This design was run with modified .lib files in place of the original ASAP7 PDK's. Gate delays, capacitances and power were changed (see the excerpt below), so these are not the results of the original ASAP7. The PDK's .lef, .gds and wire RC files are unchanged.

--- src/rtl/set_readback_if.sv ---
// CPU-side bus signals of the settings read responder: cycle qualifiers in, data/acknowledge out.
interface set_readback_if;
  logic        BACT;
  logic        SetCSRD;
  logic        SetCSWR;
  logic [15:0] D;
  logic        DOE;
  logic        Ack;

  modport master (
    output BACT, SetCSRD, SetCSWR,
    input  D, DOE, Ack
  );

  modport slave (
    input  BACT, SetCSRD, SetCSWR,
    output D, DOE, Ack
  );
endinterface

--- src/rtl/set_readback.sv ---
// Read-side responder for the settings register: snapshots the settings, inserts wait states, acks.
// Optional dirty-since-last-read flag in D[15] is built only when SET_READBACK_DIRTY_EN is defined.
module set_readback #(
  parameter int         WAIT_CYCLES = 2,
  parameter logic [2:0] VERSION     = 3'd1
) (
  input  logic           CLK,
  input  logic           nPOR,
  set_readback_if.slave  bus,
  input  logic [3:0]     SlowTimeout,
  input  logic           SlowIACK,
  input  logic           SlowVIA,
  input  logic           SlowIWM,
  input  logic           SlowSCC,
  input  logic           SlowSCSI,
  input  logic           SlowSnd,
  input  logic           SlowClockGate
);

  typedef enum logic [1:0] {
    IDLE = 2'd0,
    WAIT = 2'd1,
    ACK  = 2'd2
  } state_t;

  localparam logic [3:0] WAIT_LD = 4'(WAIT_CYCLES);

  state_t      state, state_nx;
  logic [3:0]  cnt, cnt_nx;
  logic        rd_req_p1;
  logic        snap_en;
  logic        rel;
  logic        dirty;
  logic [15:0] d_p2;

  function automatic logic [15:0] pack_word(
    input logic       dty,
    input logic [3:0] tmo,
    input logic [6:0] flg
  );
    return {dty, VERSION, tmo, flg, 1'b0};
  endfunction

  // Request stage: registered bus-cycle qualifier
  always_ff @(posedge CLK or negedge nPOR) begin
    if (!nPOR) begin
      rd_req_p1 <= 1'b0;
    end else begin
      rd_req_p1 <= bus.BACT && bus.SetCSRD;
    end
  end

`ifdef SET_READBACK_DIRTY_EN
  logic wr_req_p1;

  always_ff @(posedge CLK or negedge nPOR) begin
    if (!nPOR) begin
      wr_req_p1 <= 1'b0;
    end else begin
      wr_req_p1 <= bus.BACT && bus.SetCSWR;
    end
  end

  // A write seen on the same edge as the read release keeps the flag set
  always_ff @(posedge CLK or negedge nPOR) begin
    if (!nPOR) begin
      dirty <= 1'b0;
    end else if (wr_req_p1) begin
      dirty <= 1'b1;
    end else if (rel) begin
      dirty <= 1'b0;
    end
  end
`else
  logic unused_wr;

  assign dirty     = 1'b0;
  assign unused_wr = bus.SetCSWR ^ rel;
`endif

  always_ff @(posedge CLK or negedge nPOR) begin
    if (!nPOR) begin
      state <= IDLE;
      cnt   <= 4'd0;
    end else begin
      state <= state_nx;
      cnt   <= cnt_nx;
    end
  end

  // Exits look at the registered request so its trailing cycle cannot restart a read
  always_comb begin
    state_nx = state;
    cnt_nx   = cnt;
    snap_en  = 1'b0;
    rel      = 1'b0;
    case (state)
      IDLE: begin
        if (rd_req_p1) begin
          snap_en  = 1'b1;
          cnt_nx   = WAIT_LD;
          state_nx = (WAIT_LD == 4'd0) ? ACK : WAIT;
        end
      end
      WAIT: begin
        if (!rd_req_p1) begin
          state_nx = IDLE;
        end else if (cnt == 4'd1) begin
          state_nx = ACK;
        end else begin
          cnt_nx = cnt - 4'd1;
        end
      end
      ACK: begin
        if (!rd_req_p1) begin
          state_nx = IDLE;
          rel      = 1'b1;
        end
      end
      default: state_nx = IDLE;
    endcase
  end

  // Snapshot stage: D is frozen for the whole read
  always_ff @(posedge CLK or negedge nPOR) begin
    if (!nPOR) begin
      d_p2 <= 16'h0000;
    end else if (snap_en) begin
      d_p2 <= pack_word(dirty, SlowTimeout,
                        {SlowIACK, SlowVIA, SlowIWM, SlowSCC,
                         SlowSCSI, SlowSnd, SlowClockGate});
    end
  end

  assign bus.D   = d_p2;
  assign bus.DOE = (state == WAIT) || (state == ACK);
  assign bus.Ack = (state == ACK);

endmodule
--- src/flat_wrapper.sv ---
// flat-port wrapper written by rule: the top's interface ports become plain ports
module set_readback_flat 
#(
  parameter int         WAIT_CYCLES = 2,
  parameter logic [2:0] VERSION     = 3'd1
)
  (CLK, nPOR, SlowTimeout, SlowIACK, SlowVIA, SlowIWM, SlowSCC, SlowSCSI, SlowSnd, SlowClockGate, bus_BACT, bus_SetCSRD, bus_SetCSWR, bus_D, bus_DOE, bus_Ack);
  set_readback_if bus_i ();
  input  logic CLK;
  input  logic nPOR;
  input  logic [3:0] SlowTimeout;
  input  logic SlowIACK;
  input  logic SlowVIA;
  input  logic SlowIWM;
  input  logic SlowSCC;
  input  logic SlowSCSI;
  input  logic SlowSnd;
  input  logic SlowClockGate;
  input wire logic [$bits(bus_i.BACT)-1:0] bus_BACT;
  input wire logic [$bits(bus_i.SetCSRD)-1:0] bus_SetCSRD;
  input wire logic [$bits(bus_i.SetCSWR)-1:0] bus_SetCSWR;
  output wire logic [$bits(bus_i.D)-1:0] bus_D;
  output wire logic [$bits(bus_i.DOE)-1:0] bus_DOE;
  output wire logic [$bits(bus_i.Ack)-1:0] bus_Ack;
  assign bus_i.BACT = bus_BACT;
  assign bus_i.SetCSRD = bus_SetCSRD;
  assign bus_i.SetCSWR = bus_SetCSWR;
  assign bus_D = bus_i.D;
  assign bus_DOE = bus_i.DOE;
  assign bus_Ack = bus_i.Ack;
  set_readback #(.WAIT_CYCLES(WAIT_CYCLES), .VERSION(VERSION)) u_core (.CLK(CLK), .nPOR(nPOR), .bus(bus_i), .SlowTimeout(SlowTimeout), .SlowIACK(SlowIACK), .SlowVIA(SlowVIA), .SlowIWM(SlowIWM), .SlowSCC(SlowSCC), .SlowSCSI(SlowSCSI), .SlowSnd(SlowSnd), .SlowClockGate(SlowClockGate));
endmodule
--- config.mk ---
export PLATFORM = asap7
export DESIGN_NAME = set_readback_flat
export DESIGN_NICKNAME = d
export VERILOG_FILES = /design/src/rtl/set_readback_if.sv /design/src/rtl/set_readback.sv /design/src/flat_wrapper.sv
export SDC_FILE = /design/constraint.sdc
export NUM_CORES = 1
export LEC_CHECK = 0
export ABC_AREA = 1
export ABC_CLOCK_PERIOD_IN_PS = 457
export BUFFER_PORTS_ARGS = -buffer_cell BUFx3_ASAP7_75t_R
export CORE_ASPECT_RATIO = 1.25
export CORE_UTILIZATION = 45
export CORNER = WC
export DETAILED_ROUTE_END_ITERATION = 7
export GPL_ROUTABILITY_DRIVEN = 0
export PLACE_DENSITY = 0.74
export SLEW_MARGIN = 25
export SYNTH_ARGS = -nofsm -noshare
export SYNTH_HDL_FRONTEND = slang
export SYNTH_SLANG_ARGS = --single-unit
export WC_NLDM_LIB_FILES = /design/modified/asap7sc7p5t_AO_RVT_SS_nldm_211120.lib /design/modified/asap7sc7p5t_INVBUF_RVT_SS_nldm_220122.lib /design/modified/asap7sc7p5t_OA_RVT_SS_nldm_211120.lib /design/modified/asap7sc7p5t_SIMPLE_RVT_SS_nldm_211120.lib /design/modified/asap7sc7p5t_SEQ_RVT_SS_nldm_220123.lib
--- constraint.sdc ---
# times in ps, capacitances in fF
create_clock -name CLK -period 457 [get_ports CLK]
set_input_delay 91.4 -clock CLK [delete_from_list [all_inputs] [get_ports CLK]]
set_output_delay 91.4 -clock CLK [all_outputs]
set_load 2 [all_outputs]
--- asap7_excerpts/config.mk ---
# Some lines of asap7/config.mk
# A value set with ?= is a default, which the design's own settings replace.
export DONT_USE_CELLS          = *x1p*_ASAP7* *xp*_ASAP7*
export DONT_USE_CELLS          += SDF* ICG*
export PLACE_DENSITY ?= 0.60
export MIN_ROUTING_LAYER       ?= M2
export MIN_CLK_ROUTING_LAYER   ?= M4
export MAX_ROUTING_LAYER       ?= M7
--- asap7_excerpts/tech.lef ---
# Some lines of asap7/lef/asap7_tech_1x_201209.lef
LAYER M1
  TYPE ROUTING ;
  DIRECTION VERTICAL ;
  PITCH 0.036 ;
  WIDTH 0.018 ;
END M1
LAYER M2
  TYPE ROUTING ;
  DIRECTION HORIZONTAL ;
  WIDTH 0.018 ;
  PITCH 0.045 0.036 ;
END M2
LAYER M3
  TYPE ROUTING ;
  DIRECTION VERTICAL ;
  PITCH 0.036 ;
  WIDTH 0.018 ;
END M3
LAYER M4
  TYPE ROUTING ;
  DIRECTION HORIZONTAL ;
  PITCH 0.048 ;
  WIDTH 0.024 ;
END M4
LAYER M5
  TYPE ROUTING ;
  DIRECTION VERTICAL ;
  PITCH 0.048 ;
  WIDTH 0.024 ;
END M5
LAYER M6
  TYPE ROUTING ;
  DIRECTION HORIZONTAL ;
  PITCH 0.064 ;
  WIDTH 0.032 ;
END M6
LAYER M7
  TYPE ROUTING ;
  DIRECTION VERTICAL ;
  PITCH 0.064 ;
  WIDTH 0.032 ;
  TYPE ROUTING ;
  DIRECTION VERTICAL ;
END M7
# Some lines of asap7/lef/asap7sc7p5t_28_R_1x_220121a.lef
SITE asap7sc7p5t
  CLASS CORE ;
  SIZE 0.054 BY 0.270 ;
END asap7sc7p5t
--- asap7_excerpts/setRC.tcl ---
# Some lines of asap7/setRC.tcl
# kohm/um and fF/um, for estimates until the routed wires are extracted.
set_layer_rc -layer M2 -resistance 4.62311E-02 -capacitance 1.84542E-01
set_layer_rc -layer M3 -resistance 3.63251E-02 -capacitance 1.53955E-01
set_layer_rc -layer M4 -resistance 2.03083E-02 -capacitance 1.89434E-01
set_layer_rc -layer M5 -resistance 1.93005E-02 -capacitance 1.71593E-01
set_layer_rc -layer M6 -resistance 1.18619E-02 -capacitance 1.76146E-01
set_layer_rc -layer M7 -resistance 1.25311E-02 -capacitance 1.47030E-01
set_wire_rc -signal -resistance 3.23151E-02 -capacitance 1.73323E-01
set_wire_rc -clock -resistance 5.13971E-02 -capacitance 1.44549E-01
--- asap7_excerpts/modified/cells.lib ---
/* Modified .lib (not the original ASAP7 values) */
/* An excerpt, not the whole library; the values are the modified ones that the flow read. It holds,
   for a selection of cell families, the type with the most total area after synthesis. It also
   covers part of the worst setup path after synthesis. Some of that path's arcs have their delay
   table, with only the index points near the path's slews and loads. Where several tables fit an
   arc's edges, the slowest sets its delay; tables that set no delay on this path are left out. The
   other tables are samples, cut to their first index points. Units and nominal conditions, the same
   in each file, are given once. Everything else is left out. */
/* /design/modified/asap7sc7p5t_INVBUF_RVT_SS_nldm_220122.lib (modified) */
library (asap7sc7p5t_INVBUF_RVT_SS_nldm_211120) {
  delay_model : table_lookup;
  capacitive_load_unit (1,ff);
  leakage_power_unit : "1pW";
  time_unit : "1ps";
  voltage_unit : "1V";
  nom_voltage : 0.63;
  lu_table_template (delay_template_7x7_x1) {
    variable_1 : input_net_transition;
    variable_2 : total_output_net_capacitance;
  }
  cell (BUFx2_ASAP7_75t_R) {
    area : 0.0729;
    leakage_power () {
      value : 1621.87;
    }
    pin (Y) {
      direction : output;
      function : "A";
      timing () {
        related_pin : "A";
        timing_sense : positive_unate;
        timing_type : combinational;
        cell_rise (delay_template_7x7_x1) {
          index_1 ("5, 10");
          index_2 ("1.44, 2.88, 5.76");
          values ( \
            "20.746, 25.2491, 33.4606", \
            "22.3586, 26.8818, 35.0088" \
          );
        }
      }
    }
    pin (A) {
      direction : input;
      capacitance : 0.51663;
    }
  }
  cell (INVx1_ASAP7_75t_R) {
    area : 0.04374;
    leakage_power () {
      value : 537.44;
    }
    pin (Y) {
      direction : output;
      function : "!A";
    }
    pin (A) {
      direction : input;
      capacitance : 0.792909;
    }
  }
  cell (INVx2_ASAP7_75t_R) {
    area : 0.05832;
    pin (Y) {
      direction : output;
      function : "!A";
      timing () {
        related_pin : "A";
        timing_sense : negative_unate;
        timing_type : combinational;
        cell_rise (delay_template_7x7_x1) {
          index_1 ("80, 160");
          index_2 ("2.88, 5.76");
          values ( \
            "33.1083, 46.648", \
            "43.813, 62.6569" \
          );
        }
      }
    }
    pin (A) {
      direction : input;
      capacitance : 1.51982;
    }
  }
}
/* /design/modified/asap7sc7p5t_OA_RVT_SS_nldm_211120.lib (modified) */
library (asap7sc7p5t_OA_RVT_SS_nldm_211120) {
  lu_table_template (delay_template_7x7_x1) {
    variable_1 : input_net_transition;
    variable_2 : total_output_net_capacitance;
  }
  power_lut_template (power_template_7x7_x1) {
    variable_1 : input_transition_time;
    variable_2 : total_output_net_capacitance;
  }
  cell (OA21x2_ASAP7_75t_R) {
    area : 0.10206;
    leakage_power () {
      value : 3918.22;
    }
    pin (Y) {
      direction : output;
      function : "(A1 * B) + (A2 * B)";
      internal_power () {
        related_pin : "B";
        when : "(!A1 * A2)";
        rise_power (power_template_7x7_x1) {
          index_1 ("5, 10, 20");
          index_2 ("1.44, 2.88, 5.76");
          values ( \
            "0.194092, 0.202618, 0.210562", \
            "0.191376, 0.199602, 0.207683", \
            "0.18679, 0.194239, 0.202308" \
          );
        }
      }
    }
    pin (A1) {
      direction : input;
      capacitance : 0.666907;
    }
    pin (A2) {
      direction : input;
      capacitance : 0.705801;
    }
    pin (B) {
      direction : input;
      capacitance : 0.69109;
    }
  }
  cell (OAI21x1_ASAP7_75t_R) {
    area : 0.11664;
    pin (Y) {
      direction : output;
      function : "(!A1 * !A2) + (!B)";
      timing () {
        related_pin : "A2";
        timing_sense : negative_unate;
        timing_type : combinational;
        cell_rise (delay_template_7x7_x1) {
          index_1 ("10, 20, 40");
          index_2 ("5.76, 11.52");
          values ( \
            "36.3529, 63.6839", \
            "38.3149, 65.687", \
            "42.1078, 69.4972" \
          );
        }
      }
      timing () {
        related_pin : "B";
        timing_sense : negative_unate;
        timing_type : combinational;
        when : "(!A1 * A2)";
        cell_rise (delay_template_7x7_x1) {
          index_1 ("20, 40, 80");
          index_2 ("0.72, 1.44, 2.88");
          values ( \
            "9.84525, 12.0739, 15.6816", \
            "12.9961, 16.1087, 20.9269", \
            "16.8955, 21.3052, 28.1596" \
          );
        }
      }
    }
    pin (A1) {
      direction : input;
      capacitance : 1.33671;
    }
    pin (A2) {
      direction : input;
      capacitance : 1.13668;
    }
    pin (B) {
      direction : input;
      capacitance : 1.51783;
    }
  }
}
/* /design/modified/asap7sc7p5t_SIMPLE_RVT_SS_nldm_211120.lib (modified) */
library (asap7sc7p5t_SIMPLE_RVT_SS_nldm_211120) {
  lu_table_template (delay_template_7x7_x1) {
    variable_1 : input_net_transition;
    variable_2 : total_output_net_capacitance;
  }
  power_lut_template (power_template_7x7_x1) {
    variable_1 : input_transition_time;
    variable_2 : total_output_net_capacitance;
  }
  cell (AND2x2_ASAP7_75t_R) {
    area : 0.08748;
    leakage_power () {
      value : 3703.87;
    }
    pin (Y) {
      direction : output;
      function : "(A * B)";
      timing () {
        related_pin : "A";
        timing_sense : positive_unate;
        timing_type : combinational;
        cell_rise (delay_template_7x7_x1) {
          index_1 ("5, 10, 20");
          index_2 ("1.44, 2.88, 5.76");
          values ( \
            "25.2151, 30.271, 39.176", \
            "26.4858, 31.5392, 40.4504", \
            "28.8201, 33.8577, 42.7662" \
          );
        }
      }
    }
    pin (A) {
      direction : input;
      capacitance : 0.438546;
    }
    pin (B) {
      direction : input;
      capacitance : 0.48058;
    }
  }
  cell (NAND2x1_ASAP7_75t_R) {
    area : 0.08748;
    leakage_power () {
      value : 1070.89;
    }
    pin (Y) {
      direction : output;
      function : "(!A) + (!B)";
      timing () {
        related_pin : "B";
        timing_sense : negative_unate;
        timing_type : combinational;
        cell_fall (delay_template_7x7_x1) {
          index_1 ("40, 80, 160");
          index_2 ("1.44, 2.88");
          values ( \
            "19.2613, 26.003", \
            "25.0486, 34.3709", \
            "32.327, 45.1301" \
          );
        }
      }
      internal_power () {
        related_pin : "B";
        rise_power (power_template_7x7_x1) {
          index_1 ("5, 10, 20");
          index_2 ("0.72, 1.44, 2.88");
          values ( \
            "0.218316, 0.225145, 0.230112", \
            "0.20935, 0.2179, 0.223822", \
            "0.202387, 0.206999, 0.215633" \
          );
        }
      }
    }
    pin (A) {
      direction : input;
      capacitance : 0.91565;
    }
    pin (B) {
      direction : input;
      capacitance : 0.9152;
    }
  }
  cell (NAND3x2_ASAP7_75t_R) {
    area : 0.2916;
    pin (Y) {
      direction : output;
      function : "(!A) + (!B) + (!C)";
      timing () {
        related_pin : "A";
        timing_sense : negative_unate;
        timing_type : combinational;
        cell_fall (delay_template_7x7_x1) {
          index_1 ("40, 80");
          index_2 ("1.44, 2.88");
          values ( \
            "15.5477, 19.5288", \
            "19.3299, 24.8342" \
          );
        }
      }
    }
    pin (A) {
      direction : input;
      capacitance : 2.44257;
    }
    pin (B) {
      direction : input;
      capacitance : 2.38518;
    }
    pin (C) {
      direction : input;
      capacitance : 2.18421;
    }
  }
  cell (NOR2x2_ASAP7_75t_R) {
    area : 0.1458;
    leakage_power () {
      value : 2461.6;
    }
    pin (Y) {
      direction : output;
      function : "(!A * !B)";
      timing () {
        related_pin : "A";
        timing_sense : negative_unate;
        timing_type : combinational;
        cell_rise (delay_template_7x7_x1) {
          index_1 ("5, 10");
          index_2 ("1.44, 2.88, 5.76");
          values ( \
            "18.2325, 24.4007, 36.5796", \
            "20.352, 26.5632, 38.7875" \
          );
        }
      }
    }
    pin (A) {
      direction : input;
      capacitance : 1.81013;
    }
    pin (B) {
      direction : input;
      capacitance : 1.92722;
    }
  }
  cell (OR2x2_ASAP7_75t_R) {
    area : 0.08748;
    leakage_power () {
      value : 2887.28;
    }
    pin (Y) {
      direction : output;
      function : "(A) + (B)";
      timing () {
        related_pin : "A";
        timing_sense : positive_unate;
        timing_type : combinational;
        cell_rise (delay_template_7x7_x1) {
          index_1 ("5, 10");
          index_2 ("1.44, 2.88, 5.76");
          values ( \
            "26.2397, 31.577, 41.2373", \
            "28.1338, 33.4662, 43.1568" \
          );
        }
      }
    }
    pin (A) {
      direction : input;
      capacitance : 0.629135;
    }
    pin (B) {
      direction : input;
      capacitance : 0.647472;
    }
  }
  cell (TIEHIx1_ASAP7_75t_R) {
    area : 0.04374;
    leakage_power () {
      value : 1.42194;
    }
    pin (H) {
      direction : output;
      function : "1";
    }
  }
}
/* /design/modified/asap7sc7p5t_SEQ_RVT_SS_nldm_220123.lib (modified) */
library (asap7sc7p5t_SEQ_RVT_SS_nldm_220123) {
  lu_table_template (delay_template_7x7) {
    variable_1 : input_net_transition;
    variable_2 : total_output_net_capacitance;
  }
  power_lut_template (passive_power_template_7x1) {
    variable_1 : input_transition_time;
  }
  cell (DFFASRHQNx1_ASAP7_75t_R) {
    area : 0.37908;
    leakage_power () {
      value : 3123.42;
    }
    pin (QN) {
      direction : output;
      function : "IQN";
      timing () {
        related_pin : "CLK";
        timing_sense : non_unate;
        timing_type : rising_edge;
        cell_fall (delay_template_7x7) {
          index_1 ("5, 10");
          index_2 ("1.44, 2.88, 5.76, 11.52");
          values ( \
            "117.505, 136.101, 163.022, 205.814", \
            "119.933, 138.532, 165.435, 208.274" \
          );
        }
      }
    }
    pin (CLK) {
      direction : input;
      capacitance : 0.520778;
      internal_power () {
        when : "(!D * !RESETN * !SETN * !QN)";
        rise_power (passive_power_template_7x1) {
          index_1 ("5, 10");
          values ( \
            "0.195287, 0.19384" \
          );
        }
      }
    }
    pin (D) {
      direction : input;
      capacitance : 0.633373;
    }
    pin (RESETN) {
      direction : input;
      capacitance : 0.84483;
    }
    pin (SETN) {
      direction : input;
      capacitance : 1.23169;
    }
    ff (IQN,IQNN) {
      clear : "!SETN";
      clocked_on : "CLK";
      next_state : "!D";
      preset : "!RESETN";
    }
  }
}
Results with the modified .lib:
The excerpt's cells in the synthesized netlist.
Cells by type: DFFASRHQNx1 (count 19, area of all instances 7.203 um^2); NAND2x1 (count 19, area of all instances 1.662 um^2); OA21x2 (count 15, area of all instances 1.531 um^2); OAI21x1 (count 7, area of all instances 0.816 um^2); INVx1 (count 16, area of all instances 0.700 um^2); AND2x2 (count 6, area of all instances 0.525 um^2); BUFx2 (count 5, area of all instances 0.364 um^2); NAND3x2 (count 1, area of all instances 0.292 um^2); INVx2 (count 3, area of all instances 0.175 um^2); NOR2x2 (count 1, area of all instances 0.146 um^2); OR2x2 (count 1, area of all instances 0.087 um^2); TIEHIx1 (count 1, area of all instances 0.044 um^2); other types (6) (count 6, area of all instances 0.554 um^2); total (count 100, area of all instances 14.099 um^2).

Cell delays on the worst setup path before layout. Ideal clock, no wire load.

Path kind: reg2reg. Launch clock arrival: 0.0 ps.

Arc by arc: DFFASRHQNx1 (arc CLK -> QN, edges rise -> fall, input transition 0.0 ps, load capacitance 4.70 fF, arc delay 150.7 ps, arrival at the output 150.7 ps); INVx2 (arc A -> Y, edges fall -> rise, input transition 101.0 ps, load capacitance 3.84 fF, arc delay 40.9 ps, arrival at the output 191.5 ps); NAND3x2 (arc A -> Y, edges rise -> fall, input transition 50.3 ps, load capacitance 2.09 fF, arc delay 18.5 ps, arrival at the output 210.0 ps); OAI21x1 (arc A2 -> Y, edges fall -> rise, input transition 26.4 ps, load capacitance 10.53 fF, arc delay 62.2 ps, arrival at the output 272.2 ps); NAND2x1 (arc B -> Y, edges rise -> fall, input transition 118.2 ps, load capacitance 1.52 fF, arc delay 29.1 ps, arrival at the output 301.3 ps); OAI21x1 (arc B -> Y, edges fall -> rise, input transition 35.2 ps, load capacitance 0.63 fF, arc delay 11.9 ps, arrival at the output 313.2 ps).

Data arrival time: 313.2 ps. Data required time: 406.8 ps. Path slack: 93.6 ps.

Results with the modified .lib:
==> results_dict.tcl <==
set metrics [dict create \
    grt_pass1_wl_um 397 \
    skew_ps 5.82 \
    cp.required_ps 366 \
    cap_violations 0 \
    min_path_type "input port to async pin" \
    yosys.area.top_type "DFFASRHQNx1" \
    grt_pass1_vias 936 \
    cp.depth 4 \
    drc 0 \
    drive_gt1_share_pct 41.6 \
    holdWs_ps 4.71 \
    synthTopCellsByCount "DFFASRHQNx1 (19), NAND2x1 (19), INVx1 (16)" \
    ant_nets 0 \
    clockBufferDepth 2 \
    nets 166 \
    finalHoldViolCount 0 \
    num_vias 933 \
    ctsHoldBuffers 0 \
    place_area_um2 18.4 \
    setup_tns_ps 0 \
    die_y_um 8.26 \
    port_buffers 28 \
    netlist_top_cells_area "DFFASRHQNx1 (51%), NAND2x1 (12%), OA21x2 (11%), OAI21x1 (5.8%), INVx1 (5.0%)" \
    synth-simple-area-share_pct 22.2 \
    syn_to_final_growth_pct 32.8 \
    rr_startpoint "u_core.state[1]" \
    synth_compound_area_share_pct 16.6 \
    htree_levels 1 \
    r2r_slack_ps 95 \
    peakVddDrop_v 0.00249 \
    cts.sinks 19 \
    synth_ff_type "DFFASRHQNx1" \
    start_util_pct 47.8 \
    numCtsBuffers 3 \
    post-route-util_pct 63.4 \
    cp-start-kind "flip-flop" \
    cts.clk_slew.worst_paths_ps 51 \
    synth_top_cell_area_share_pct 51.1 \
    grt_max_degree 24 \
    syn_avg_cell_area_um2 0.141 \
    setup_viol 0 \
    setup_ws_ps 11.9 \
    rsz0062_at_grt "false" \
    dieArea_um2 57.9 \
    fmax_mhz 2250 \
    cpLargestDelayFamily "flip-flops" \
    path_buf_inv 2 \
    ys_seq_area_share_pct 51.1 \
    ys_types 18 \
    async_flop_share_pct 100 \
    cts_tree "done" \
    clk_latency_ps 60 \
    row_count 22 \
    yosysWarnings 1 \
    status "complete, no violations" \
    grt_util_all_layers_pct 5.27 \
    wl_m4_um 16 \
    synth_comb_area_leader "simple AND/OR/NAND/NOR gates" \
    route.layer.m2.wl_um 89 \
    avgRoutedWirePerCell_um 1.20 \
    core_area_um2 29.5 \
    hpwl_um 182 \
    synth_xor_xnor_area_share_pct 0 \
    path_cells "INVx2 > AND2x2 > OR2x2 > BUFx3" \
    worst_slew_pin_slew_ps 145 \
    n_antenna_cell 0 \
    first_pass_iters 2 \
    routed_wl_um 232 \
    critPathMaxFanout 6 \
    synthesis.area_um2 14.1 \
    maxSlewHeadroom_pct 54.6 \
    fin_crit_ps 445 \
    syn_inst 100 \
    cts_root_buffer "BUFx2" \
    post-route-period-util_pct 97.4 \
    r2r_end "u_core.bus.D[2]" \
    cpPeakStageDelay_ps 146 \
    ys_ff_latch 19 \
    drt_first_iter_violations 19 \
    via_per_inst 4.83 \
    slowest_stage "DFFASRHQNx1" \
    place_ws_ps 74.7 \
    die_w_um 7.01 \
    critPathCaptureType "output port" \
    worstSetupPathType "flip-flop to output port" \
    grt_overflow 0 \
    m3_length_um 111 \
    powerDensity_nw_per_um2 4920 \
    leakagePower_nw 178 \
    finish.instance_area_um2 18.7 \
    reg2regPathDepth 3 \
    cp.arrival_ps 354 \
    synthAdderAreaFrac_pct 0 \
    drv_slew 0 \
    top_level_ports 34 \
]
-- layer usage --
layer,global-route usage [%],share of wire [%],vias up
M7,0,0,-
M6,0,0,0
M5,2.33,6.5,0
M4,2.44,6.9,18
M3,10.1,48,45
M2,11.0,38,498
M1,-,-,372
-- worst reg2reg max path, stage by stage, from the launching register on --
cell and delay, ps:
DFFASRHQNx1 157, AND2x2 55, NAND2x2 68, OA21x2 51
-- power by group --
group	switching [mW]	leakage [nW]	total, mW	internal (mW)
clock	0.0140	2.97	0.0193	0.00529
combinational	0.0155	138	0.0338	0.0181
sequential	0.00460	36.6	0.0390	0.0344
total	0.0341	178	0.0921	0.0578
-- registers in the layout, indices dropped and copies added, names as in the netlist --
register          count
u_core.rd_req_p1      1
u_core.state          2
u_core.cnt            4
u_core.bus.D         12
-- how the worst max path moves through the flow --
| stage | startpoint | slack [ps] | to |
|---|---|---|---|
| 6_report | u_core.state[0] | 12 | bus_DOE |
| 5_1_grt | u_core.state[0] | 0.3 | bus_DOE |
| 4_1_cts | u_core.state[0] | 11 | bus_DOE |
| 3_5_place_dp | u_core.state[0] | 75 | bus_DOE |
| 3_3_place_gp | u_core.state[0] | 78 | bus_DOE |
| 2_1_floorplan | u_core.cnt[0] | 94 | u_core.cnt[0] |
-- cell usage in the layout, fill, tap and decap left out, types with 4 or more instances in the layout --
master / synthesis / final
OA21x2: 15 / 15
TIEHIx1: 1 / 19
OAI21x1: 7 / 7
NAND2x1: 19 / 19
TIELOx1: 1 / 4
INVx2: 3 / 4
BUFx2: 5 / 5
INVx1: 16 / 16
DFFASRHQNx1: 19 / 19
BUFx3: 1 / 28
AND2x2: 6 / 6
-- area by class of cell --
cell class	count	area (um2)
flip-flops and latches	19	7.20
multi-input cells	54	5.48
clock inverters	1	0.0583
tie cells	23	1.01
fillers	174	10.8
well taps	44	1.28
inverters	19	0.875
clock buffers	3	0.219
repair buffers	30	2.60
-- per-stage QoR --
step | cells | power [mW]
final | 193 | 0.0921
after global routing | 193 | 0.0958
after CTS | 193 | 0.0927
after detailed placement | 188 | 0.0737
after global placement | 188 | 0.0733
after floorplan | 121 | 0.0643
-- kinds of logic after synthesis --
logic type / count (synthesis)
AND/OR/NAND/NOR: 32
buffers and inverters: 25
AO/OA/AOI/OAI: 22
flip-flops: 19
other: 2
-- repair_timing --
action                     4_1_cts  5_1_grt
gates resized for setup          0        0
setup endpoints to repair        1        0
setup buffers                    1        0
(Power assumes the default switching activity.)
